[config.mk]
export PLATFORM = asap7
export DESIGN_NAME = comb_sched
export DESIGN_NICKNAME = d
export VERILOG_FILES = /design/src/rtl/comb_sched.sv
export SDC_FILE = /design/constraint.sdc
export NUM_CORES = 1
export LEC_CHECK = 0
export BUFFER_PORTS_ARGS = -buffer_cell BUFx2_ASAP7_75t_R
export CAP_MARGIN = 20
export CORE_ASPECT_RATIO = 0.5
export CORE_MARGIN = 1.5
export CORE_UTILIZATION = 50
export CORNER = TC
export DETAILED_ROUTE_END_ITERATION = 6
export GPL_TIMING_DRIVEN = 1
export PLACE_DENSITY = 0.77
export SETUP_SLACK_MARGIN = 5.0
export SYNTH_ARGS = -nofsm -noshare
export SYNTH_HDL_FRONTEND = slang
export SYNTH_SLANG_ARGS = --single-unit
[constraint.sdc]
# times in ps, capacitances in fF
create_clock -name clk -period 700 [get_ports clk]
set_input_delay 35 -clock clk [delete_from_list [all_inputs] [get_ports clk]]
set_output_delay 35 -clock clk [all_outputs]
set_load 1 [all_outputs]
[src/rtl/comb_sched.sv]
// Sequencer for the per-sample comb update stage: pairs dot-product words with
// labels, feeds the comb stage and pipelines its result to the weight-update unit.
module comb_sched #(
    parameter int BITWIDTH       = 32,
    parameter int INPUT_BITWIDTH = 16,
    parameter int COMB_LAT       = 2,
    parameter int CNT_W          = 16
) (
    input  logic                      clk,
    input  logic                      rst_n,
    input  logic                      start,
    input  logic [CNT_W-1:0]          num_samples,
    input  logic [INPUT_BITWIDTH-1:0] mu_cfg,
    output logic                      busy,
    output logic                      done,
    input  logic                      dot_valid,
    output logic                      dot_ready,
    input  logic [BITWIDTH-1:0]       dot_data,
    input  logic                      label_valid,
    output logic                      label_ready,
    input  logic [INPUT_BITWIDTH-1:0] label_data,
    output logic [BITWIDTH-1:0]       comb_data_in,
    output logic [INPUT_BITWIDTH-1:0] comb_bias,
    output logic [INPUT_BITWIDTH-1:0] comb_mu,
    output logic                      comb_valid,
    input  logic [BITWIDTH-1:0]       comb_data_out,
    output logic                      grad_valid,
    input  logic                      grad_ready,
    output logic [BITWIDTH-1:0]       grad_data,
    output logic                      grad_last
);
    typedef enum logic [1:0] {IDLE, RUN, DRAIN, DONE} state_t;
    state_t state, state_nxt;

    logic [CNT_W-1:0]                 n_tgt, issue_cnt, retire_cnt;
    logic signed [INPUT_BITWIDTH-1:0] mu_r;
    logic signed [BITWIDTH-1:0]       data_p0;
    logic signed [INPUT_BITWIDTH-1:0] bias_p0;
    logic                             vld_p0;
    logic signed [BITWIDTH-1:0]       data_pn [1:COMB_LAT-1];
    logic                             vld_pn  [1:COMB_LAT-1];
    logic                             start_ok, stall, issue, grad_hs;

    // A stalled output freezes the whole pipe, so issue is blocked by the same term.
    assign start_ok = (state == IDLE) && start;
    assign stall    = grad_valid && !grad_ready;
    assign issue    = (state == RUN) && dot_valid && label_valid && (issue_cnt < n_tgt) && !stall;
    assign grad_hs  = grad_valid && grad_ready;

    always_ff @(posedge clk or negedge rst_n) begin
        if (!rst_n) state <= IDLE;
        else        state <= state_nxt;
    end

    always_comb begin
        state_nxt = state;
        busy      = start_ok || (state != IDLE);
        done      = (state == DONE);
        case (state)
            IDLE:    if (start) state_nxt = (num_samples == '0) ? DONE : RUN;
            RUN:     if (issue_cnt == n_tgt) state_nxt = DRAIN;
            DRAIN:   if (grad_hs && grad_last) state_nxt = DONE;
            DONE:    state_nxt = IDLE;
            default: state_nxt = IDLE;
        endcase
    end

    always_ff @(posedge clk or negedge rst_n) begin
        if (!rst_n) begin
            n_tgt      <= '0;
            mu_r       <= '0;
            issue_cnt  <= '0;
            retire_cnt <= '0;
        end else if (start_ok) begin
            n_tgt      <= num_samples;
            mu_r       <= mu_cfg;
            issue_cnt  <= '0;
            retire_cnt <= '0;
        end else begin
            if (issue)   issue_cnt  <= issue_cnt + 1'b1;
            if (grad_hs) retire_cnt <= retire_cnt + 1'b1;
        end
    end

    // Stage 0: operand register feeding the comb stage
    always_ff @(posedge clk or negedge rst_n) begin
        if (!rst_n) begin
            vld_p0  <= 1'b0;
            data_p0 <= '0;
            bias_p0 <= '0;
        end else if (!stall) begin
            vld_p0 <= issue;
            if (issue) begin
                data_p0 <= dot_data;
                bias_p0 <= label_data;
            end
        end
    end

    // Stage 1 captures the comb result; later stages are plain delay
    always_ff @(posedge clk or negedge rst_n) begin
        if (!rst_n) begin
            for (int k = 1; k < COMB_LAT; k++) begin
                data_pn[k] <= '0;
                vld_pn[k]  <= 1'b0;
            end
        end else if (!stall) begin
            vld_pn[1] <= vld_p0;
            if (vld_p0) data_pn[1] <= comb_data_out;
            for (int k = 2; k < COMB_LAT; k++) begin
                data_pn[k] <= data_pn[k-1];
                vld_pn[k]  <= vld_pn[k-1];
            end
        end
    end

    assign dot_ready    = issue;
    assign label_ready  = issue;
    assign comb_data_in = data_p0;
    assign comb_bias    = bias_p0;
    assign comb_mu      = mu_r;
    assign comb_valid   = vld_p0;
    assign grad_data    = data_pn[COMB_LAT-1];
    assign grad_valid   = vld_pn[COMB_LAT-1];
    assign grad_last    = grad_valid && (retire_cnt == n_tgt - CNT_W'(1));
endmodule

[asap7_excerpts/config.mk]
# Some lines of asap7/config.mk
# The design's config.mk overrides what is set with ?=.
export DONT_USE_CELLS          = *x1p*_ASAP7* *xp*_ASAP7*
export DONT_USE_CELLS          += SDF* ICG*
export IO_PLACER_H             ?= M4
export IO_PLACER_V             ?= M5
export PLACE_DENSITY ?= 0.60
export MIN_ROUTING_LAYER       ?= M2
export MIN_CLK_ROUTING_LAYER   ?= M4
export MAX_ROUTING_LAYER       ?= M7
[asap7_excerpts/tech.lef]
# Some lines of asap7/lef/asap7_tech_1x_201209.lef
LAYER M1
  TYPE ROUTING ;
  DIRECTION VERTICAL ;
  PITCH 0.036 ;
  WIDTH 0.018 ;
END M1
LAYER M2
  TYPE ROUTING ;
  DIRECTION HORIZONTAL ;
  WIDTH 0.018 ;
  PITCH 0.045 0.036 ;
END M2
LAYER M3
  TYPE ROUTING ;
  DIRECTION VERTICAL ;
  PITCH 0.036 ;
  WIDTH 0.018 ;
END M3
LAYER M4
  TYPE ROUTING ;
  DIRECTION HORIZONTAL ;
  PITCH 0.048 ;
  WIDTH 0.024 ;
END M4
LAYER M5
  TYPE ROUTING ;
  DIRECTION VERTICAL ;
  PITCH 0.048 ;
  WIDTH 0.024 ;
END M5
LAYER M6
  TYPE ROUTING ;
  DIRECTION HORIZONTAL ;
  PITCH 0.064 ;
  WIDTH 0.032 ;
END M6
LAYER M7
  TYPE ROUTING ;
  DIRECTION VERTICAL ;
  PITCH 0.064 ;
  WIDTH 0.032 ;
  TYPE ROUTING ;
  DIRECTION VERTICAL ;
END M7
# Some lines of asap7/lef/asap7sc7p5t_28_R_1x_220121a.lef
SITE asap7sc7p5t
  CLASS CORE ;
  SIZE 0.054 BY 0.270 ;
END asap7sc7p5t
[asap7_excerpts/setRC.tcl]
# Some lines of asap7/setRC.tcl
# Resistance in kohm and capacitance in fF, per um of wire. Final timing uses extracted values instead.
set_layer_rc -layer M2 -resistance 4.62311E-02 -capacitance 1.84542E-01
set_layer_rc -layer M3 -resistance 3.63251E-02 -capacitance 1.53955E-01
set_layer_rc -layer M4 -resistance 2.03083E-02 -capacitance 1.89434E-01
set_layer_rc -layer M5 -resistance 1.93005E-02 -capacitance 1.71593E-01
set_layer_rc -layer M6 -resistance 1.18619E-02 -capacitance 1.76146E-01
set_layer_rc -layer M7 -resistance 1.25311E-02 -capacitance 1.47030E-01
set_wire_rc -signal -resistance 3.23151E-02 -capacitance 1.73323E-01
set_wire_rc -clock -resistance 5.13971E-02 -capacitance 1.44549E-01
[asap7_excerpts/cells.lib]
/* Excerpt of the cell library that the flow read, with its values unchanged. It holds, for a
   selection of cell families, the type with the most instances after synthesis of run 1. Some cells
   of the worst setup path after layout of run 1 are included. Some of that path's arcs have their
   delay table, in full. Of an arc's conditions, only those that set its delay on the path are kept.
   Further tables are examples, with their first few index points only. All files have the units and
   conditions of the first. Everything else is left out. */
/* asap7/lib/NLDM/asap7sc7p5t_AO_RVT_TT_nldm_211120.lib.gz */
library (asap7sc7p5t_AO_RVT_TT_nldm_211120) {
  delay_model : table_lookup;
  capacitive_load_unit (1,ff);
  leakage_power_unit : "1pW";
  time_unit : "1ps";
  voltage_unit : "1V";
  nom_temperature : 25;
  nom_voltage : 0.7;
  operating_conditions (PVT_0P7V_25C) {
    process : 1;
    temperature : 25;
    voltage : 0.7;
  }
  lu_table_template (delay_template_7x7_x1) {
    variable_1 : input_net_transition;
    variable_2 : total_output_net_capacitance;
  }
  power_lut_template (power_template_7x7_x1) {
    variable_1 : input_transition_time;
    variable_2 : total_output_net_capacitance;
  }
  cell (AO21x1_ASAP7_75t_R) {
    area : 0.08748;
    leakage_power () {
      value : 121.333;
    }
    pin (Y) {
      direction : output;
      function : "(A1 * A2) + (B)";
      internal_power () {
        related_pin : "B";
        when : "(!A1 * !A2)";
        rise_power (power_template_7x7_x1) {
          index_1 ("5, 10, 20");
          index_2 ("0.72, 1.44");
          values ( \
            "0.101072, 0.105126", \
            "0.096912, 0.100737", \
            "0.092836, 0.0960597" \
          );
        }
      }
    }
    pin (A1) {
      direction : input;
      capacitance : 0.556025;
      rise_capacitance : 0.556025;
      fall_capacitance : 0.547479;
    }
    pin (A2) {
      direction : input;
      capacitance : 0.57002;
      rise_capacitance : 0.57002;
      fall_capacitance : 0.56961;
    }
    pin (B) {
      direction : input;
      capacitance : 0.570737;
      rise_capacitance : 0.56451;
      fall_capacitance : 0.570737;
    }
  }
  cell (AO221x1_ASAP7_75t_R) {
    area : 0.1458;
    pin (Y) {
      direction : output;
      function : "(A1 * A2) + (B1 * B2) + (C)";
      timing () {
        related_pin : "B1";
        timing_sense : positive_unate;
        timing_type : combinational;
        when : "(A1 * !A2 * B2 * !C)";
        cell_fall (delay_template_7x7_x1) {
          index_1 ("5, 10, 20, 40, 80, 160, 320");
          index_2 ("0.72, 1.44, 2.88, 5.76, 11.52, 23.04, 46.08");
          values ( \
            "26.8855, 30.4785, 36.3988, 46.6858, 65.8025, 103.277, 177.973", \
            "28.1389, 31.7204, 37.649, 47.9072, 67.0472, 104.522, 179.218", \
            "30.8034, 34.3809, 40.309, 50.6063, 69.7396, 107.217, 181.914", \
            "36.5942, 40.2273, 46.1038, 56.44, 75.547, 113.018, 187.709", \
            "44.5394, 48.2305, 54.4412, 64.9621, 84.3403, 121.848, 196.551", \
            "55.5984, 59.5933, 65.8996, 76.4503, 95.9521, 133.813, 208.627", \
            "70.2186, 74.693, 81.4212, 92.3524, 111.792, 149.34, 224.652" \
          );
        }
      }
    }
    pin (A1) {
      direction : input;
      capacitance : 0.47191;
      rise_capacitance : 0.464921;
      fall_capacitance : 0.47191;
    }
    pin (A2) {
      direction : input;
      capacitance : 0.437606;
      rise_capacitance : 0.435392;
      fall_capacitance : 0.437606;
    }
    pin (B1) {
      direction : input;
      capacitance : 0.517836;
      rise_capacitance : 0.517645;
      fall_capacitance : 0.517836;
    }
    pin (B2) {
      direction : input;
      capacitance : 0.484954;
      rise_capacitance : 0.484954;
      fall_capacitance : 0.479405;
    }
    pin (C) {
      direction : input;
      capacitance : 0.481658;
      rise_capacitance : 0.475252;
      fall_capacitance : 0.481658;
    }
  }
}
/* asap7/lib/NLDM/asap7sc7p5t_INVBUF_RVT_TT_nldm_220122.lib.gz */
library (asap7sc7p5t_INVBUF_RVT_TT_nldm_211120) {
  cell (INVx1_ASAP7_75t_R) {
    area : 0.04374;
    leakage_power () {
      value : 51.1588;
    }
    pin (Y) {
      direction : output;
      function : "!A";
    }
    pin (A) {
      direction : input;
      capacitance : 0.619928;
      rise_capacitance : 0.619928;
      fall_capacitance : 0.619647;
    }
  }
}
/* asap7/lib/NLDM/asap7sc7p5t_SEQ_RVT_TT_nldm_220123.lib */
library (asap7sc7p5t_SEQ_RVT_TT_nldm_220123) {
  lu_table_template (delay_template_7x7) {
    variable_1 : input_net_transition;
    variable_2 : total_output_net_capacitance;
  }
  power_lut_template (passive_power_template_7x1) {
    variable_1 : input_transition_time;
  }
  cell (DFFASRHQNx1_ASAP7_75t_R) {
    area : 0.37908;
    leakage_power () {
      value : 288.555;
    }
    pin (QN) {
      direction : output;
      function : "IQN";
      timing () {
        related_pin : "CLK";
        timing_sense : non_unate;
        timing_type : rising_edge;
        cell_fall (delay_template_7x7) {
          index_1 ("5, 10, 20, 40, 80, 160, 320");
          index_2 ("0.72, 1.44, 2.88, 5.76, 11.52, 23.04, 46.08");
          values ( \
            "52.3163, 58.133, 67.2161, 80.6453, 102.26, 141.037, 216.121", \
            "54.0278, 59.8579, 68.9454, 82.3745, 103.994, 142.767, 217.848", \
            "57.3852, 63.2169, 72.3062, 85.7377, 107.359, 146.133, 221.215", \
            "63.0432, 68.8819, 77.9739, 91.4094, 113.046, 151.79, 226.828", \
            "71.2421, 77.1001, 86.1947, 99.6339, 121.274, 160.028, 235.072", \
            "82.509, 88.3227, 97.4044, 110.844, 132.466, 171.227, 246.26", \
            "97.6352, 103.419, 112.47, 125.896, 147.549, 186.348, 261.403" \
          );
        }
      }
    }
    pin (CLK) {
      direction : input;
      capacitance : 0.462899;
      rise_capacitance : 0.462899;
      fall_capacitance : 0.461096;
      internal_power () {
        when : "(!D * !RESETN * !SETN * !QN)";
        rise_power (passive_power_template_7x1) {
          index_1 ("5, 10, 20");
          values ( \
            "0.267014, 0.264108, 0.259228" \
          );
        }
      }
    }
    pin (D) {
      direction : input;
      capacitance : 0.561679;
      rise_capacitance : 0.561679;
      fall_capacitance : 0.558755;
    }
    pin (RESETN) {
      direction : input;
      capacitance : 0.73979;
      rise_capacitance : 0.73979;
      fall_capacitance : 0.737324;
    }
    pin (SETN) {
      direction : input;
      capacitance : 1.07945;
      rise_capacitance : 1.07724;
      fall_capacitance : 1.07945;
    }
    ff (IQN,IQNN) {
      clear : "!SETN";
      clocked_on : "CLK";
      next_state : "!D";
      preset : "!RESETN";
    }
  }
}
/* asap7/lib/NLDM/asap7sc7p5t_SIMPLE_RVT_TT_nldm_211120.lib.gz */
library (asap7sc7p5t_SIMPLE_RVT_TT_nldm_211120) {
  lu_table_template (delay_template_7x7_x1) {
    variable_1 : input_net_transition;
    variable_2 : total_output_net_capacitance;
  }
  cell (AND2x2_ASAP7_75t_R) {
    area : 0.08748;
    leakage_power () {
      value : 149.786;
    }
    pin (Y) {
      direction : output;
      function : "(A * B)";
    }
    pin (A) {
      direction : input;
      capacitance : 0.483326;
      rise_capacitance : 0.483326;
      fall_capacitance : 0.470103;
    }
    pin (B) {
      direction : input;
      capacitance : 0.526322;
      rise_capacitance : 0.526025;
      fall_capacitance : 0.526322;
    }
  }
  cell (NOR2x1_ASAP7_75t_R) {
    area : 0.08748;
    leakage_power () {
      value : 82.0628;
    }
    pin (Y) {
      direction : output;
      function : "(!A * !B)";
    }
    pin (A) {
      direction : input;
      capacitance : 1.00136;
      rise_capacitance : 0.963743;
      fall_capacitance : 1.00136;
    }
    pin (B) {
      direction : input;
      capacitance : 1.01718;
      rise_capacitance : 1.01718;
      fall_capacitance : 1.01471;
    }
  }
  cell (XNOR2x1_ASAP7_75t_R) {
    area : 0.17496;
    pin (Y) {
      direction : output;
      function : "(A * B) + (!A * !B)";
      timing () {
        related_pin : "B";
        timing_sense : positive_unate;
        timing_type : combinational;
        when : "A";
        cell_fall (delay_template_7x7_x1) {
          index_1 ("5, 10, 20, 40, 80, 160, 320");
          index_2 ("0.72, 1.44, 2.88, 5.76, 11.52, 23.04, 46.08");
          values ( \
            "17.3507, 19.8004, 24.2503, 32.6754, 49.1452, 81.8777, 147.213", \
            "19.1761, 21.5968, 26.0556, 34.4887, 50.9703, 83.7253, 149.04", \
            "22.696, 25.1206, 29.5674, 38.0097, 54.4997, 87.2699, 152.594", \
            "28.4958, 30.9651, 35.5032, 43.9435, 60.4816, 93.2513, 158.608", \
            "36.5114, 39.0664, 43.6352, 52.0927, 68.6626, 101.473, 166.807", \
            "47.3347, 50.1134, 54.8961, 63.4127, 79.9219, 112.735, 178.112", \
            "62.1633, 65.3265, 70.4781, 79.2042, 95.6688, 128.389, 193.74" \
          );
        }
      }
    }
    pin (A) {
      direction : input;
      capacitance : 1.51956;
      rise_capacitance : 1.48636;
      fall_capacitance : 1.51956;
    }
    pin (B) {
      direction : input;
      capacitance : 1.51635;
      rise_capacitance : 1.50544;
      fall_capacitance : 1.51635;
    }
  }
}
**After elaboration in Yosys (flattened, before gate mapping)**

Cells that the tools add are included.

- Bits in registers: 148
- Bits in latches: 0
- Bits in writable memories: 0
- Memory bits (read-only): 0
- Input port bits: 118
- Output and inout bits: 103
- Word-level logic and storage cells: 52
- Memories: 0

- $add $sub $neg: 3
- $mul: 0
- Div/mod/pow operators: 0
- Order comparisons: 1
- Equality and inequality tests: 8
- Shift operators: 0
- Muxes and demuxes: 9
- Bitwise logic cells: 1
- Reduce and logical (&&, ||, !) cells: 20

Operators by type and width:

| kind | number |
|---|---|
| $mux 16 | 4 |
| $add 16x1->16 const B | 2 |
| $eq 16x16->1 | 2 |
| $logic_not 16->1 | 1 |
| $lt 16x16->1 | 1 |
| $sub 16x1->16 const B | 1 |
| $logic_and 1x1->1 | 9 |
| $mux 2 | 4 |
| $pmux 2 s4 | 1 |
| $reduce_bool 2->1 | 3 |
| $eq 2x2->1 const B | 2 |
| $ne 2x2->1 const B | 2 |
| $reduce_and 2->1 | 2 |
| $reduce_and 3->1 | 1 |
| $eq 2x1->1 const B | 1 |
| $logic_not 1->1 | 2 |
| $logic_not 2->1 | 1 |
| $ne 2x1->1 const B | 1 |
| $logic_or 1x1->1 | 1 |
| $not 1->1 | 1 |

**Depth between registers and ports, before layout**

Gate-level depths: netlist of run 1.

- Depth after elaboration: 7
- Depth in mapped cells: 10
- Gate-level depth less buffers: 8

**Least setup slack after synthesis of run 1**

Ideal clock, no wire load.

- Path kind: flip-flop to flip-flop
- From: register issue_cnt[3]
- To: register issue_cnt[14]
- Library setup time: 26.3 ps
- Data arrival time: 340.6 ps
- Data required time: 673.7 ps
- Slack: 333.1 ps
- Cell stages (with the launch flop): 9
- Buffers on the path: 1
- Period minus slack after synthesis: 366.9 ps
- Path through: DFFASRHQNx1 > BUFx6f > OR5x1 > OR2x2 > OR3x1 > OR4x1 > OR3x1 > OR3x1 > AOI21x1

- Longest elaborated chain between the ends: 4
- Elaborated cells on any way between the ends: 7
- Classes of those cells: 1 x add/sub; 1 x order compare; 2 x mux; 3 x reduce/logical

Ends and longest elaborated chain:

| what | line | source |
|---|---|---|
| from (decl) | 35 | `logic [CNT_W-1:0] n_tgt, issue_cnt, retire_cnt;` |
| from (signal assigned) | 80 | `if (issue) issue_cnt <= issue_cnt + 1'b1;` |
| $lt 16x16->1 | 47 | `assign issue = (state == RUN) && dot_valid && label_valid && (issue_cnt < n_tgt) && !stall;` |
| $logic_and 1x1->1 (2 in series) | 47 |  |
| $reduce_bool 2->1 (no line) | -- |  |

Parallel ways exist; a longest one is shown, timed or not. The select of a mux whose other input is x is not followed.
A chain may end at the register's enable or synchronous reset.

**Worst setup path in the final report of run 1**

- From: register n_tgt[6]
- To: output dot_ready

- Longest elaborated chain between the ends: 3

Ends and longest elaborated chain:

| what | line | source |
|---|---|---|
| from (decl) | 35 |  |
| from (signal assigned) | 75 | `n_tgt <= num_samples;` |
| $lt 16x16->1 | 47 |  |
| $logic_and 1x1->1 (2 in series) | 47 |  |
| to (decl) | 17 | `output logic dot_ready,` |

No other way between the ends.

**The excerpt's cells in the synthesized netlist of run 1**

Cells by type:

| library cell | number | total area (µm²) |
|---|---|---|
| DFFASRHQNx1 | 148 | 56.104 |
| INVx1 | 128 | 5.599 |
| AO21x1 | 122 | 10.673 |
| AND2x2 | 80 | 6.998 |
| NOR2x1 | 44 | 3.849 |
| XNOR2x1 | 2 | 0.350 |
| AO221x1 | 2 | 0.292 |
| other types (28) | 240 | 25.602 |
| all cells | 766 | 109.467 |

**Cell delays on the worst setup path of the routed design of run 1**

With extracted wires. A load is pins plus wire; the timer also models wire resistance, so a delay can differ from the table's value at that load.

- Path kind: flip-flop to output port
- Clock arrival at the launching flip-flop: 83.6 ps

Arcs:

| library cell | timing arc | edge in and out | input wire delay (ps) | slew at the input (ps) | fanout | load (fF) | arc delay (ps) |
|---|---|---|---|---|---|---|---|
| DFFASRHQNx1 | CLK to QN | rise to fall | 0.0 | 15.4 | 8 | 7.56 | 90.7 |
| XNOR2x1 | B to Y | fall to fall | 0.3 | 70.4 | 1 | 0.52 | 33.9 |
| OA211x2 | B to Y | fall to fall | 0.0 | 18.4 | 2 | 1.05 | 38.5 |
| OA211x2 | B to Y | fall to fall | 0.1 | 13.9 | 2 | 1.42 | 38.0 |
| AO221x1 | B1 to Y | fall to fall | 0.1 | 15.2 | 2 | 1.33 | 32.5 |
| AO21x2 | A2 to Y | fall to fall | 0.1 | 16.4 | 2 | 1.91 | 28.0 |
| INVx2 | A to Y | fall to rise | 0.1 | 13.1 | 55 | 40.81 | 72.7 |
| BUFx2 | A to Y | rise to rise | 15.9 | 206.4 | 1 | 1.54 | 48.4 |

- Data arrival time: 483.3 ps
- Data required time: 665.0 ps
- Slack: 181.7 ps

==> results of run 1 <==
[flip-flops by register name, summed over array words and instances, names as in the netlist]
register and flops:
comb_bias 16, comb_data_in 32, comb_mu 16, comb_valid 1, grad_data 32, grad_valid 1
issue_cnt 16, n_tgt 16, retire_cnt 16, state 2
[final timing paths]
check / from / depth (start not counted) / slack [ps] / endpoint
worst max-delay path: n_tgt[6] / 7 / 182 / dot_ready
worst min-delay path: rst_n / 3 / -10 / state[1]
worst max register to register: n_tgt[6] / 8 / 254 / issue_cnt[15]
worst min register to register: comb_mu[11] / 2 / 70 / comb_mu[11]
max in group asynchronous: rst_n / 3 / 614 / comb_data_in[3]
min in group clk: label_data[6] / 4 / 5 / comb_bias[6]
[layout by cell type (no fill, tap or decap), types with 2 or more instances in the layout]
master,count
NAND2x1_ASAP7_75t_R,21
DFFASRHQNx1_ASAP7_75t_R,148
AO22x1_ASAP7_75t_R,6
OA21x2_ASAP7_75t_R,4
AOI21x1_ASAP7_75t_R,4
AO21x1_ASAP7_75t_R,122
AND5x1_ASAP7_75t_R,2
AND3x1_ASAP7_75t_R,23
OA211x2_ASAP7_75t_R,15
OR3x1_ASAP7_75t_R,18
NOR2x1_ASAP7_75t_R,44
NOR3x1_ASAP7_75t_R,4
XNOR2x1_ASAP7_75t_R,2
OR5x1_ASAP7_75t_R,4
BUFx4_ASAP7_75t_R,2
OAI21x1_ASAP7_75t_R,17
INVx4_ASAP7_75t_R,3
XOR2x2_ASAP7_75t_R,14
BUFx10_ASAP7_75t_R,20
OR4x1_ASAP7_75t_R,9
AND4x1_ASAP7_75t_R,16
AND2x2_ASAP7_75t_R,80
BUFx2_ASAP7_75t_R,450
AO221x1_ASAP7_75t_R,2
OR2x2_ASAP7_75t_R,11
TIEHIx1_ASAP7_75t_R,148
BUFx3_ASAP7_75t_R,3
AOI22x1_ASAP7_75t_R,2
INVx1_ASAP7_75t_R,128
XNOR2x2_ASAP7_75t_R,18
INVx3_ASAP7_75t_R,4
[cell usage after synthesis (4+ instances only)]
cell type,count
OA211x2_ASAP7_75t_R,15
OAI21x1_ASAP7_75t_R,17
AND4x1_ASAP7_75t_R,16
AO22x1_ASAP7_75t_R,6
BUFx2_ASAP7_75t_R,38
XOR2x2_ASAP7_75t_R,14
BUFx3_ASAP7_75t_R,4
NAND2x1_ASAP7_75t_R,21
OR4x1_ASAP7_75t_R,9
OR5x1_ASAP7_75t_R,4
OR3x1_ASAP7_75t_R,18
INVx1_ASAP7_75t_R,128
OA21x2_ASAP7_75t_R,4
AOI21x1_ASAP7_75t_R,4
OR2x2_ASAP7_75t_R,11
NOR3x1_ASAP7_75t_R,4
AO21x1_ASAP7_75t_R,122
DFFASRHQNx1_ASAP7_75t_R,148
AND3x1_ASAP7_75t_R,23
AND2x2_ASAP7_75t_R,80
XNOR2x2_ASAP7_75t_R,18
NOR2x1_ASAP7_75t_R,44
[cell families (layout without fill, tap and decap cells)]
kind of cell           count (synthesis)  after routing  share of synthesized area
XOR/XNOR                              34             34                    0.05008
AND/OR/NAND/NOR                      232            232                     0.1930
flip-flops                           148            148                     0.5125
other                                  1            148                  0.0003996
AO/OA/AOI/OAI                        178            178                     0.1612
buffers and inverters                173            615                    0.08284
[layer usage]
layer	GRT usage	routed length, µm
M3	0.2211	1443
M4	0.02504	242
M6	0	0
M5	0.03925	162
M2	0.2108	908
M7	0	0
[stage by stage]
| stage | instances | power (mW) | hold slack, ps |
|---|---|---|---|
| floorplan | 913 | 0.8059 | 13.84 |
| global placement | 1169 | 0.9314 | 52.76 |
| detailed placement | 1169 | 0.9388 | 53.11 |
| CTS | 1407 | 1.196 | 0.3229 |
| global route | 1431 | 1.243 | 0.1756 |
| finish | 1431 | 1.201 | -9.999 |
[layout make-up]
type	instances	area share
inverters	129	0.03689
multi-input cells	444	0.2886
tie cells	148	0.04221
repair buffers	454	0.2168
flip-flops and latches	148	0.3658
well taps	76	0.01445
clock inverters	9	0.006370
clock buffers	23	0.02890
[worst register-to-register path, stage by stage (launching register included)]
cell and delay [ps]:
DFFASRHQNx1_ASAP7_75t_R 91, XNOR2x1_ASAP7_75t_R 34, OA211x2_ASAP7_75t_R 39, OA211x2_ASAP7_75t_R 38
AO221x1_ASAP7_75t_R 33, AO21x2_ASAP7_75t_R 28, INVx2_ASAP7_75t_R 73, AND4x1_ASAP7_75t_R 63
AO32x1_ASAP7_75t_R 28
[power by group]
part           switching [mW]  total (mW)  internal [mW]  leakage, nW
combinational           0.227       0.523          0.296         76.0
clock                   0.102       0.238          0.136         7.45
sequential             0.0776       0.440          0.362         24.3
total                   0.407        1.20          0.794          108
[timing repair]
action | 4_1_cts | 5_1_grt
resized for setup | 0 | 0
hold buffers | 206 | 24
endpoints found under the hold margin | 146 | 24
==> impl_metrics.xml, run 1 <==
<?xml version="1.0" encoding="UTF-8"?>
<metrics>
  <group name="route">
    <metric name="routed_via_count_divided_by_cell_count" unit="">6.479</metric>
    <metric name="avgRoutedWirePerCell" unit="µm">1.925</metric>
    <metric name="detail_route.first_pass.iterations" unit="">4</metric>
    <metric name="drt.antenna.violating_nets" unit="">0</metric>
    <metric name="drt_first_iter_violations" unit="">206</metric>
    <metric name="detailroute.via_count" unit="">9271</metric>
    <metric name="drc_errors" unit="">0</metric>
    <metric name="routed_wirelength" unit="mm">2.755</metric>
  </group>
  <group name="setup_path">
    <metric name="timing.critical_path.to_type" unit="">output pin</metric>
    <metric name="crit_slowest_cell" unit="">DFFASRHQNx1_ASAP7_75t_R</metric>
    <metric name="critical_path.n_buffers_inverters" unit="">2</metric>
    <metric name="worstPathCellList" unit="">XNOR2x1 -&gt; OA211x2 -&gt; OA211x2 -&gt; AO221x1 -&gt; AO21x2 -&gt; INVx2 -&gt; BUFx2</metric>
    <metric name="classification_of_the_worst_setup_path" unit="">flip-flop to output pin</metric>
    <metric name="worstPathRequired" unit="ps">665</metric>
    <metric name="timing.critical_path.max_delay_family" unit="">compound AO/OA/AOI/OAI gates</metric>
    <metric name="critPathMostFrequentCell" unit="">OA211x2_ASAP7_75t_R</metric>
    <metric name="start_kind" unit="">flip-flop</metric>
    <metric name="highest_cell_delay_on_the_worst_timing_path" unit="ps">91</metric>
    <metric name="crit_fanout" unit="">55</metric>
    <metric name="cp.arrival" unit="ps">483</metric>
  </group>
  <group name="cts">
    <metric name="htree_num_levels" unit="">4</metric>
    <metric name="cts_root_buffer" unit="">BUFx4_ASAP7_75t_R</metric>
    <metric name="post-cts-setup-buffer-count" unit="">0</metric>
    <metric name="numClockSinks" unit="">148</metric>
    <metric name="tritoncts" unit="">done</metric>
    <metric name="cts.path.max_buffers" unit="">2</metric>
    <metric name="cts.reportedPaths.clkPinSlew" unit="ps">15</metric>
    <metric name="clk_latency" unit="ps">85</metric>
    <metric name="number_of_cts_inserted_buffers" unit="">17</metric>
  </group>
  <group name="place">
    <metric name="hpwlAfterDp" unit="mm">1.798</metric>
    <metric name="buffers_added_on_ports" unit="">220</metric>
    <metric name="dp_worst_setup_slack" unit="ps">245.6</metric>
    <metric name="post_dp_cell_area" unit="µm²">131.2</metric>
    <metric name="place.gp.congestion" unit="">0.5520</metric>
  </group>
  <group name="global_route">
    <metric name="vias_in_the_first_global_route" unit="">8791</metric>
    <metric name="overflow_left_after_global_routing" unit="">0</metric>
    <metric name="grt_start_max_net_pins" unit="">118</metric>
    <metric name="global_route.usage.total" unit="">0.1019</metric>
    <metric name="grt_first_pass_wirelength" unit="mm">4.257</metric>
  </group>
  <group name="run_status">
    <metric name="failing_checks" unit="">hold timing</metric>
    <metric name="status" unit="">complete, but fails checks</metric>
  </group>
  <group name="synth">
    <metric name="postSynthRegisterBits" unit="">148</metric>
    <metric name="postSynthCellCount" unit="">766</metric>
    <metric name="synth.area.top_cells" unit="">DFFASRHQNx1_ASAP7_75t_R, AO21x1_ASAP7_75t_R, AND2x2_ASAP7_75t_R</metric>
    <metric name="synth_area_per_cell" unit="µm²">0.1429</metric>
    <metric name="synth_top_cell_by_area" unit="">DFFASRHQNx1_ASAP7_75t_R</metric>
    <metric name="number_of_distinct_library_cells_after_synthesis" unit="">35</metric>
    <metric name="synthFlopType" unit="">DFFASRHQNx1_ASAP7_75t_R</metric>
    <metric name="yosysWarningCount" unit="">1</metric>
    <metric name="synth_seq_area_share" unit="">0.5125</metric>
    <metric name="synth_async_sr_flop_share" unit="">1.000</metric>
    <metric name="synth_top_area_frac" unit="">0.5125</metric>
    <metric name="synthesis.area" unit="µm²">109.5</metric>
  </group>
  <group name="pwr">
    <metric name="max-vdd-ir-drop" unit="mV">3.850</metric>
    <metric name="leakage" unit="nW">107.7</metric>
    <metric name="power_density" unit="mW/mm²">7831</metric>
  </group>
  <group name="sta">
    <metric name="achievable-frequency" unit="MHz">1930</metric>
    <metric name="finalSetupViolations" unit="">0</metric>
    <metric name="final.setup_skew" unit="ps">6.099</metric>
    <metric name="final-hold-violation-count" unit="">8</metric>
    <metric name="grt_setup_unrepaired" unit="">false</metric>
    <metric name="worstMarginPinSlew" unit="ps">266.5</metric>
    <metric name="minimum_period_implied_by_the_final_worst_setup_slack" unit="ps">518.3</metric>
    <metric name="finalCritPeriodShare" unit="">0.7404</metric>
    <metric name="whs" unit="ps">-9.999</metric>
    <metric name="final_slew_viol_count" unit="">0</metric>
    <metric name="worst_slew_margin_relative_to_its_limit" unit="">0.1673</metric>
    <metric name="tns" unit="ps">0</metric>
    <metric name="layout_setup_ws" unit="ps">181.7</metric>
  </group>
  <group name="die">
    <metric name="start_util" unit="">0.5105</metric>
    <metric name="placementRows" unit="">38</metric>
    <metric name="core_area" unit="µm²">214.4</metric>
    <metric name="num_io_pins" unit="">221</metric>
    <metric name="die-height" unit="µm">13.46</metric>
    <metric name="die_width" unit="µm">23.93</metric>
    <metric name="fp.dieArea" unit="µm²">322.1</metric>
  </group>
  <group name="final_layout">
    <metric name="antenna_cells_inserted" unit="">0</metric>
    <metric name="num-nets-final" unit="">1460</metric>
    <metric name="layout-area-overhead-vs-synth" unit="%">40.09</metric>
    <metric name="fin_area" unit="µm²">153.4</metric>
    <metric name="area_of_the_multi_input_gates" unit="µm²">44.25</metric>
    <metric name="post_route_cells_drive_above_1_share" unit="">0.4672</metric>
    <metric name="n_fill_cell" unit="">991</metric>
    <metric name="combined_flip_flop_and_latch_cell_area" unit="µm²">56.10</metric>
    <metric name="final_core_density" unit="">0.7152</metric>
  </group>
  <group name="worst_hold_path">
    <metric name="hold_class" unit="">input pin to asynchronous set/reset pin</metric>
  </group>
  <group name="job">
    <metric name="cap_violations" unit="">0</metric>
  </group>
</metrics>
Power figures use the tool's default switching activity.
==> run 2: changes to the inputs <==
Settings changed: ABC_AREA set to 1, PLACE_DENSITY 0.77 to 0.76.
Clock period 700 ps to 540 ps, I/O delays scaled along.
==> run 2 against run 1 <==
The run now ends clean. Global-route usage is essentially flat. Sequential power increased by 47%. Via count up 6.4%. Worst setup slack lost 110 ps. Combinational power rose by 59%. Largest power group unchanged. Highest routed layer unchanged.
==> impl_metrics.xml, run 2 <==
<?xml version="1.0" encoding="UTF-8"?>
<metrics>
  <group name="setup_path">
    <metric name="start_kind" unit="">flip-flop</metric>
    <metric name="timing.critical_path.to_type" unit="">output pin</metric>
    <metric name="crit_fanout" unit="">27</metric>
    <metric name="cp.arrival" unit="ps">442</metric>
    <metric name="classification_of_the_worst_setup_path" unit="">flip-flop to output pin</metric>
    <metric name="worstPathRequired" unit="ps">513</metric>
  </group>
  <group name="pwr">
    <metric name="leakage" unit="nW">123.9</metric>
    <metric name="design_power_total" unit="mW">1.885</metric>
    <metric name="power_density" unit="mW/mm²">11180</metric>
    <metric name="max-vdd-ir-drop" unit="mV">3.981</metric>
  </group>
  <group name="synth">
    <metric name="synth_top_area_frac" unit="">0.4566</metric>
    <metric name="synth_commonest_cells" unit="">INVx1_ASAP7_75t_R, DFFASRHQNx1_ASAP7_75t_R, NAND2x1_ASAP7_75t_R, OA21x2_ASAP7_75t_R, NOR2x1_ASAP7_75t_R</metric>
    <metric name="synthMostInstantiatedCell" unit="">INVx1_ASAP7_75t_R</metric>
    <metric name="synthesis.area" unit="µm²">122.9</metric>
    <metric name="synthFlopType" unit="">DFFASRHQNx1_ASAP7_75t_R</metric>
    <metric name="synth_area_per_cell" unit="µm²">0.1370</metric>
    <metric name="synth_seq_area_share" unit="">0.4566</metric>
    <metric name="number_of_distinct_library_cells_after_synthesis" unit="">37</metric>
    <metric name="postSynthCellCount" unit="">897</metric>
    <metric name="synth.area.top_cells" unit="">DFFASRHQNx1_ASAP7_75t_R, NAND2x1_ASAP7_75t_R, OA21x2_ASAP7_75t_R</metric>
    <metric name="synth_async_sr_flop_share" unit="">1.000</metric>
    <metric name="yosysWarningCount" unit="">1</metric>
    <metric name="synth_top_cell_by_area" unit="">DFFASRHQNx1_ASAP7_75t_R</metric>
    <metric name="postSynthRegisterBits" unit="">148</metric>
  </group>
  <group name="cts">
    <metric name="cts_resized" unit="">0</metric>
    <metric name="tritoncts" unit="">done</metric>
    <metric name="cts_root_buffer" unit="">BUFx8_ASAP7_75t_R</metric>
    <metric name="clk_latency" unit="ps">80</metric>
    <metric name="htree_num_levels" unit="">4</metric>
    <metric name="cts.reportedPaths.clkPinSlew" unit="ps">13</metric>
    <metric name="cts.path.max_buffers" unit="">2</metric>
    <metric name="numClockSinks" unit="">148</metric>
    <metric name="number_of_cts_inserted_buffers" unit="">17</metric>
  </group>
  <group name="sta">
    <metric name="finalCritPeriodShare" unit="">0.8686</metric>
    <metric name="finalSetupViolations" unit="">0</metric>
    <metric name="worst_slew_margin_relative_to_its_limit" unit="">0.2531</metric>
    <metric name="tns" unit="ps">0</metric>
    <metric name="final.setup_skew" unit="ps">6.558</metric>
    <metric name="grt_setup_unrepaired" unit="">false</metric>
    <metric name="minimum_period_implied_by_the_final_worst_setup_slack" unit="ps">469.0</metric>
    <metric name="final-hold-violation-count" unit="">0</metric>
    <metric name="achievable-frequency" unit="MHz">2132</metric>
    <metric name="final_slew_viol_count" unit="">0</metric>
    <metric name="worstMarginPinSlew" unit="ps">239.0</metric>
  </group>
  <group name="route">
    <metric name="routed_wirelength" unit="mm">2.905</metric>
    <metric name="detail_route.first_pass.iterations" unit="">4</metric>
    <metric name="route.m4.wl" unit="µm">255</metric>
    <metric name="drt_first_iter_violations" unit="">221</metric>
    <metric name="routed_via_count_divided_by_cell_count" unit="">6.262</metric>
    <metric name="drc_errors" unit="">0</metric>
    <metric name="detailroute.via_count" unit="">9862</metric>
    <metric name="avgRoutedWirePerCell" unit="µm">1.844</metric>
    <metric name="wl_m2" unit="mm">1.031</metric>
    <metric name="m3_length" unit="mm">1.459</metric>
    <metric name="drt.antenna.violating_nets" unit="">0</metric>
  </group>
  <group name="die">
    <metric name="num_io_pins" unit="">221</metric>
    <metric name="placementRows" unit="">40</metric>
    <metric name="die-height" unit="µm">14.09</metric>
    <metric name="fp.dieArea" unit="µm²">354.5</metric>
    <metric name="die_width" unit="µm">25.17</metric>
    <metric name="start_util" unit="">0.5139</metric>
    <metric name="core_area" unit="µm²">239.1</metric>
  </group>
  <group name="global_route">
    <metric name="global_route.usage.total" unit="">0.1020</metric>
    <metric name="grt_start_max_net_pins" unit="">98</metric>
    <metric name="vias_in_the_first_global_route" unit="">9581</metric>
    <metric name="overflow_left_after_global_routing" unit="">0</metric>
    <metric name="grt_first_pass_wirelength" unit="mm">4.713</metric>
  </group>
  <group name="place">
    <metric name="dpl.cell_count" unit="">1309</metric>
    <metric name="hpwlAfterDp" unit="mm">1.959</metric>
    <metric name="buffers_added_on_ports" unit="">220</metric>
    <metric name="place.gp.congestion" unit="">0.5624</metric>
  </group>
  <group name="final_layout">
    <metric name="commonest_cells_after_routing_fill_and_taps_aside" unit="">BUFx2_ASAP7_75t_R, INVx1_ASAP7_75t_R, DFFASRHQNx1_ASAP7_75t_R, TIEHIx1_ASAP7_75t_R, NAND2x1_ASAP7_75t_R</metric>
    <metric name="antenna_cells_inserted" unit="">0</metric>
    <metric name="layout-area-overhead-vs-synth" unit="%">37.16</metric>
    <metric name="most_common_cell_after_layout_fill_and_taps_aside" unit="">BUFx2_ASAP7_75t_R</metric>
    <metric name="num-nets-final" unit="">1600</metric>
    <metric name="post_route_cells_drive_above_1_share" unit="">0.4428</metric>
    <metric name="fin_cells" unit="">1575</metric>
  </group>
  <group name="run_status">
    <metric name="status" unit="">complete, no violations</metric>
  </group>
  <group name="job">
    <metric name="cap_violations" unit="">0</metric>
  </group>
  <group name="worst_hold_path">
    <metric name="hold_class" unit="">input pin to flip-flop</metric>
  </group>
</metrics>
[run 2: cell types whose count changed after synthesis, moves of 14 or more]
cell and delta:
AO21x1_ASAP7_75t_R -74, OA211x2_ASAP7_75t_R -14, AOI21x1_ASAP7_75t_R +15, OAI21x1_ASAP7_75t_R +19, OA21x2_ASAP7_75t_R +91, BUFx2_ASAP7_75t_R -15, INVx1_ASAP7_75t_R +35, AND2x2_ASAP7_75t_R -69
NOR2x1_ASAP7_75t_R +45, NAND2x1_ASAP7_75t_R +104
[run 2: layout make-up]
class	count	area, µm²
Clock buffer	23	6.474
Clock inverter	9	0.7727
Fill cell	1112	70.57
Inverter	174	7.786
Multi-Input combinational cell	531	54.43
Sequential cell	148	56.10
Tap cell	80	2.333
Tie cell	148	6.474
Timing Repair Buffer	462	34.18
[run 2: cells by family (layout without fill, tap and decap cells)]
kind of cell	after synthesis	in the layout	synth area share
xor+xnor	25	25	0.03263
compound gates	209	209	0.1790
other cells	1	148	0.0003560
flops	148	148	0.4566
fa+ha+maj	1	1	0.001068
simple gates	296	296	0.2301
buf+inv	217	668	0.1003
[run 2: critical path, stage by stage (launching register included)]
cell                     delay, ps
DFFASRHQNx1_ASAP7_75t_R         76
INVx3_ASAP7_75t_R               23
NOR2x2_ASAP7_75t_R              13
INVx2_ASAP7_75t_R               14
OAI21x1_ASAP7_75t_R             13
NOR2x1_ASAP7_75t_R              19
AND4x1_ASAP7_75t_R              33
NAND2x1_ASAP7_75t_R             14
AOI21x1_ASAP7_75t_R             20
INVx2_ASAP7_75t_R               13
NAND2x2_ASAP7_75t_R             56
INVx2_ASAP7_75t_R               33
BUFx2_ASAP7_75t_R               31
[run 2: report_power, final]
part | total, mW | leakage [nW] | switching [mW] | internal [mW]
clock | 0.409 | 11.0 | 0.150 | 0.260
combinational | 0.830 | 86.7 | 0.396 | 0.434
sequential | 0.646 | 26.1 | 0.145 | 0.501
total | 1.89 | 124 | 0.690 | 1.19
[run 2: repair_timing]
item / CTS / global route
hold buffers: 233 / 1
hold endpoints to repair: 168 / 7
setup buffers: 0 / 0
[run 2: final timing paths]
kind                       depth (start not counted)  slack (ps)          start              end
min in group asynchronous                          4           7          rst_n        n_tgt[13]
hold / removal                                     4           3      mu_cfg[2]       comb_mu[2]
max in group asynchronous                          4         433          rst_n         n_tgt[3]
setup reg to reg                                  12         103  issue_cnt[11]  comb_data_in[0]
hold reg to reg                                    1          60   issue_cnt[6]     issue_cnt[6]
setup / recovery                                  12          71  issue_cnt[11]      label_ready
[run 2: metal layers]
| layer | track usage | vias to the layer above | part of all wire |
|---|---|---|---|
| M1 | - | 3785 | - |
| M2 | 0.2157 | 5283 | 0.35 |
| M3 | 0.2153 | 628 | 0.50 |
| M4 | 0.03221 | 166 | 0.088 |
| M5 | 0.03630 | 0 | 0.054 |
| M6 | 0 | 0 | 0 |
| M7 | 0 | - | 0 |
[run 2: through the flow]
stage	setup slack, ps	area [µm²]	hold slack [ps]	utilization
5_1_grt	46.58	168.5	0.4366	0.7049
3_5_place_dp	120.7	144.2	52.01	0.6032
2_1_floorplan	212.0	129.3	5.837	-
3_3_place_gp	129.8	144.2	51.76	0.6032
4_1_cts	64.82	168.5	0.2901	0.7046
6_report	70.96	168.5	2.615	0.7049
==> run 3: changes to the inputs <==
Settings changed: CORE_ASPECT_RATIO 0.5 to not set.
==> run 3 against run 2 <==
The run now ends with hold timing unresolved. Sequential power barely moved. Register-to-register slack got worse by 24 ps. Critical path depth did not move. Non-clock buffer count rose by 108. Global-route usage fell by 0.32 points. Largest cell class unchanged. Largest power group unchanged.
==> impl_metrics.xml, run 3 (same netlist as run 2, synthesis figures left out) <==
<?xml version="1.0" encoding="UTF-8"?>
<metrics>
  <group name="route">
    <metric name="drt_first_iter_violations" unit="">183</metric>
    <metric name="drt.antenna.violating_nets" unit="">0</metric>
    <metric name="avgRoutedWirePerCell" unit="µm">1.726</metric>
    <metric name="detail_route.first_pass.iterations" unit="">3</metric>
    <metric name="detailroute.via_count" unit="">10160</metric>
    <metric name="routed_wirelength" unit="mm">2.962</metric>
    <metric name="wl_m2" unit="µm">976</metric>
    <metric name="m3_length" unit="mm">1.572</metric>
    <metric name="routed_via_count_divided_by_cell_count" unit="">5.921</metric>
    <metric name="drc_errors" unit="">0</metric>
    <metric name="route.m4.wl" unit="µm">239</metric>
  </group>
  <group name="global_route">
    <metric name="grt_first_pass_wirelength" unit="mm">4.489</metric>
    <metric name="global_route.usage.total" unit="">0.09881</metric>
    <metric name="vias_in_the_first_global_route" unit="">9524</metric>
    <metric name="overflow_left_after_global_routing" unit="">0</metric>
    <metric name="grt_start_max_net_pins" unit="">106</metric>
  </group>
  <group name="sta">
    <metric name="worstMarginPinSlew" unit="ps">292.8</metric>
    <metric name="final_slew_viol_count" unit="">0</metric>
    <metric name="minimum_period_implied_by_the_final_worst_setup_slack" unit="ps">491.4</metric>
    <metric name="finalSetupViolations" unit="">0</metric>
    <metric name="grt_setup_unrepaired" unit="">false</metric>
    <metric name="worst_slew_margin_relative_to_its_limit" unit="">0.08494</metric>
    <metric name="achievable-frequency" unit="MHz">2035</metric>
    <metric name="final.setup_skew" unit="ps">5.987</metric>
    <metric name="tns" unit="ps">0</metric>
    <metric name="final-hold-violation-count" unit="">3</metric>
    <metric name="whs" unit="ps">-10.70</metric>
    <metric name="finalCritPeriodShare" unit="">0.9099</metric>
  </group>
  <group name="setup_path">
    <metric name="cp.arrival" unit="ps">464</metric>
    <metric name="critPathMostFrequentCell" unit="">INVx2_ASAP7_75t_R</metric>
    <metric name="classification_of_the_worst_setup_path" unit="">flip-flop to output pin</metric>
    <metric name="start_kind" unit="">flip-flop</metric>
    <metric name="timing.critical_path.max_delay_family" unit="">simple AND/OR/NAND/NOR gates</metric>
    <metric name="worstPathCellList" unit="">INVx3 -&gt; NOR2x2 -&gt; INVx2 -&gt; OAI21x1 -&gt; NOR2x1 -&gt; AND4x1 -&gt; NAND2x1 -&gt; AOI21x1 -&gt; INVx2 -&gt; NAND2x2 -&gt; INVx2 -&gt; BUFx2</metric>
    <metric name="crit_fanout" unit="">33</metric>
    <metric name="highest_cell_delay_on_the_worst_timing_path" unit="ps">77</metric>
    <metric name="critical_path.n_buffers_inverters" unit="">5</metric>
    <metric name="timing.critical_path.to_type" unit="">output pin</metric>
    <metric name="crit_slowest_cell" unit="">DFFASRHQNx1_ASAP7_75t_R</metric>
    <metric name="worstPathRequired" unit="ps">513</metric>
  </group>
  <group name="final_layout">
    <metric name="fin_area" unit="µm²">175.7</metric>
    <metric name="area_of_the_multi_input_gates" unit="µm²">54.43</metric>
    <metric name="num-nets-final" unit="">1708</metric>
    <metric name="layout-area-overhead-vs-synth" unit="%">42.98</metric>
    <metric name="antenna_cells_inserted" unit="">0</metric>
    <metric name="n_fill_cell" unit="">1057</metric>
    <metric name="fin_cells" unit="">1716</metric>
    <metric name="most_common_cell_after_layout_fill_and_taps_aside" unit="">BUFx2_ASAP7_75t_R</metric>
    <metric name="commonest_cells_after_routing_fill_and_taps_aside" unit="">BUFx2_ASAP7_75t_R, INVx1_ASAP7_75t_R, DFFASRHQNx1_ASAP7_75t_R, TIEHIx1_ASAP7_75t_R, NAND2x1_ASAP7_75t_R</metric>
    <metric name="combined_flip_flop_and_latch_cell_area" unit="µm²">56.10</metric>
    <metric name="post_route_cells_drive_above_1_share" unit="">0.4800</metric>
  </group>
  <group name="place">
    <metric name="place.gp.congestion" unit="">0.5576</metric>
    <metric name="hpwlAfterDp" unit="mm">1.922</metric>
    <metric name="dpl.cell_count" unit="">1342</metric>
    <metric name="post_dp_cell_area" unit="µm²">145.1</metric>
    <metric name="buffers_added_on_ports" unit="">220</metric>
  </group>
  <group name="cts">
    <metric name="tritoncts" unit="">done</metric>
    <metric name="post-cts-setup-buffer-count" unit="">0</metric>
    <metric name="cts_resized" unit="">0</metric>
    <metric name="numClockSinks" unit="">148</metric>
    <metric name="cts_root_buffer" unit="">BUFx4_ASAP7_75t_R</metric>
    <metric name="number_of_cts_inserted_buffers" unit="">17</metric>
    <metric name="cts.reportedPaths.clkPinSlew" unit="ps">23</metric>
    <metric name="cts.path.max_buffers" unit="">2</metric>
    <metric name="htree_num_levels" unit="">4</metric>
    <metric name="clk_latency" unit="ps">86</metric>
  </group>
  <group name="die">
    <metric name="core_area" unit="µm²">241.0</metric>
    <metric name="die-height" unit="µm">18.68</metric>
    <metric name="fp.dieArea" unit="µm²">348.8</metric>
    <metric name="num_io_pins" unit="">221</metric>
    <metric name="die_width" unit="µm">18.68</metric>
    <metric name="placementRows" unit="">57</metric>
    <metric name="start_util" unit="">0.5099</metric>
  </group>
  <group name="pwr">
    <metric name="design_power_total" unit="mW">1.910</metric>
    <metric name="leakage" unit="nW">128.1</metric>
    <metric name="max-vdd-ir-drop" unit="mV">5.122</metric>
    <metric name="power_density" unit="mW/mm²">10870</metric>
  </group>
  <group name="job">
    <metric name="cap_violations" unit="">0</metric>
  </group>
  <group name="run_status">
    <metric name="failing_checks" unit="">hold timing</metric>
    <metric name="status" unit="">complete, but fails checks</metric>
  </group>
  <group name="worst_hold_path">
    <metric name="hold_class" unit="">input pin to asynchronous set/reset pin</metric>
  </group>
</metrics>
run 3: what timing repair did:
item	4_1_cts	5_1_grt
setup endpoints to repair	0	0
hold endpoints to repair	159	52
hold buffers	276	67
run 3: path summary, 6_finish.rpt:
| kind | cells past startpoint | to | start | slack [ps] |
|---|---|---|---|---|
| worst max register to register | 13 | comb_data_in[27] | issue_cnt[11] | 79 |
| min in group clk | 6 | state[1] | num_samples[15] | 10 |
| worst max-delay path | 12 | label_ready | issue_cnt[11] | 49 |
| worst min-delay path | 2 | grad_data[14] | rst_n | -11 |
| worst min register to register | 1 | issue_cnt[6] | issue_cnt[6] | 60 |
| max in group asynchronous | 3 | n_tgt[11] | rst_n | 372 |
run 3: metal layers:
metal,track usage,up-vias,part of all wire
M1,-,4000,-
M2,0.1979,5389,0.33
M3,0.2142,603,0.53
M4,0.02802,168,0.081
M5,0.04195,0,0.059
M6,0,0,0
M7,0,-,0
run 3: report_power, final:
group | switching [mW] | leakage [nW] | internal (mW)
Clock | 0.149 | 7.15 | 0.153
Sequential | 0.145 | 26.1 | 0.499
Combinational | 0.429 | 94.8 | 0.536
run 3: layout make-up:
type,count,area share
sequential,148,0.3193
multi-input combinational,531,0.3098
clock buffer,18,0.02033
inverter,174,0.04432
clock inverter,13,0.01154
tie,148,0.03685
timing repair buffer,570,0.2389
tap,114,0.01892
run 3: through the flow:
stage / hold WS [ps] / utilization / worst slack, ps
after floorplan: 5.837 / - / 212.0
after global placement: 51.48 / 0.6020 / 119.3
after detailed placement: 51.80 / 0.6020 / 114.3
after CTS: -37.05 / 0.7087 / 47.13
after global routing: -1.174 / 0.7290 / 28.15
final: -10.70 / 0.7290 / 48.64
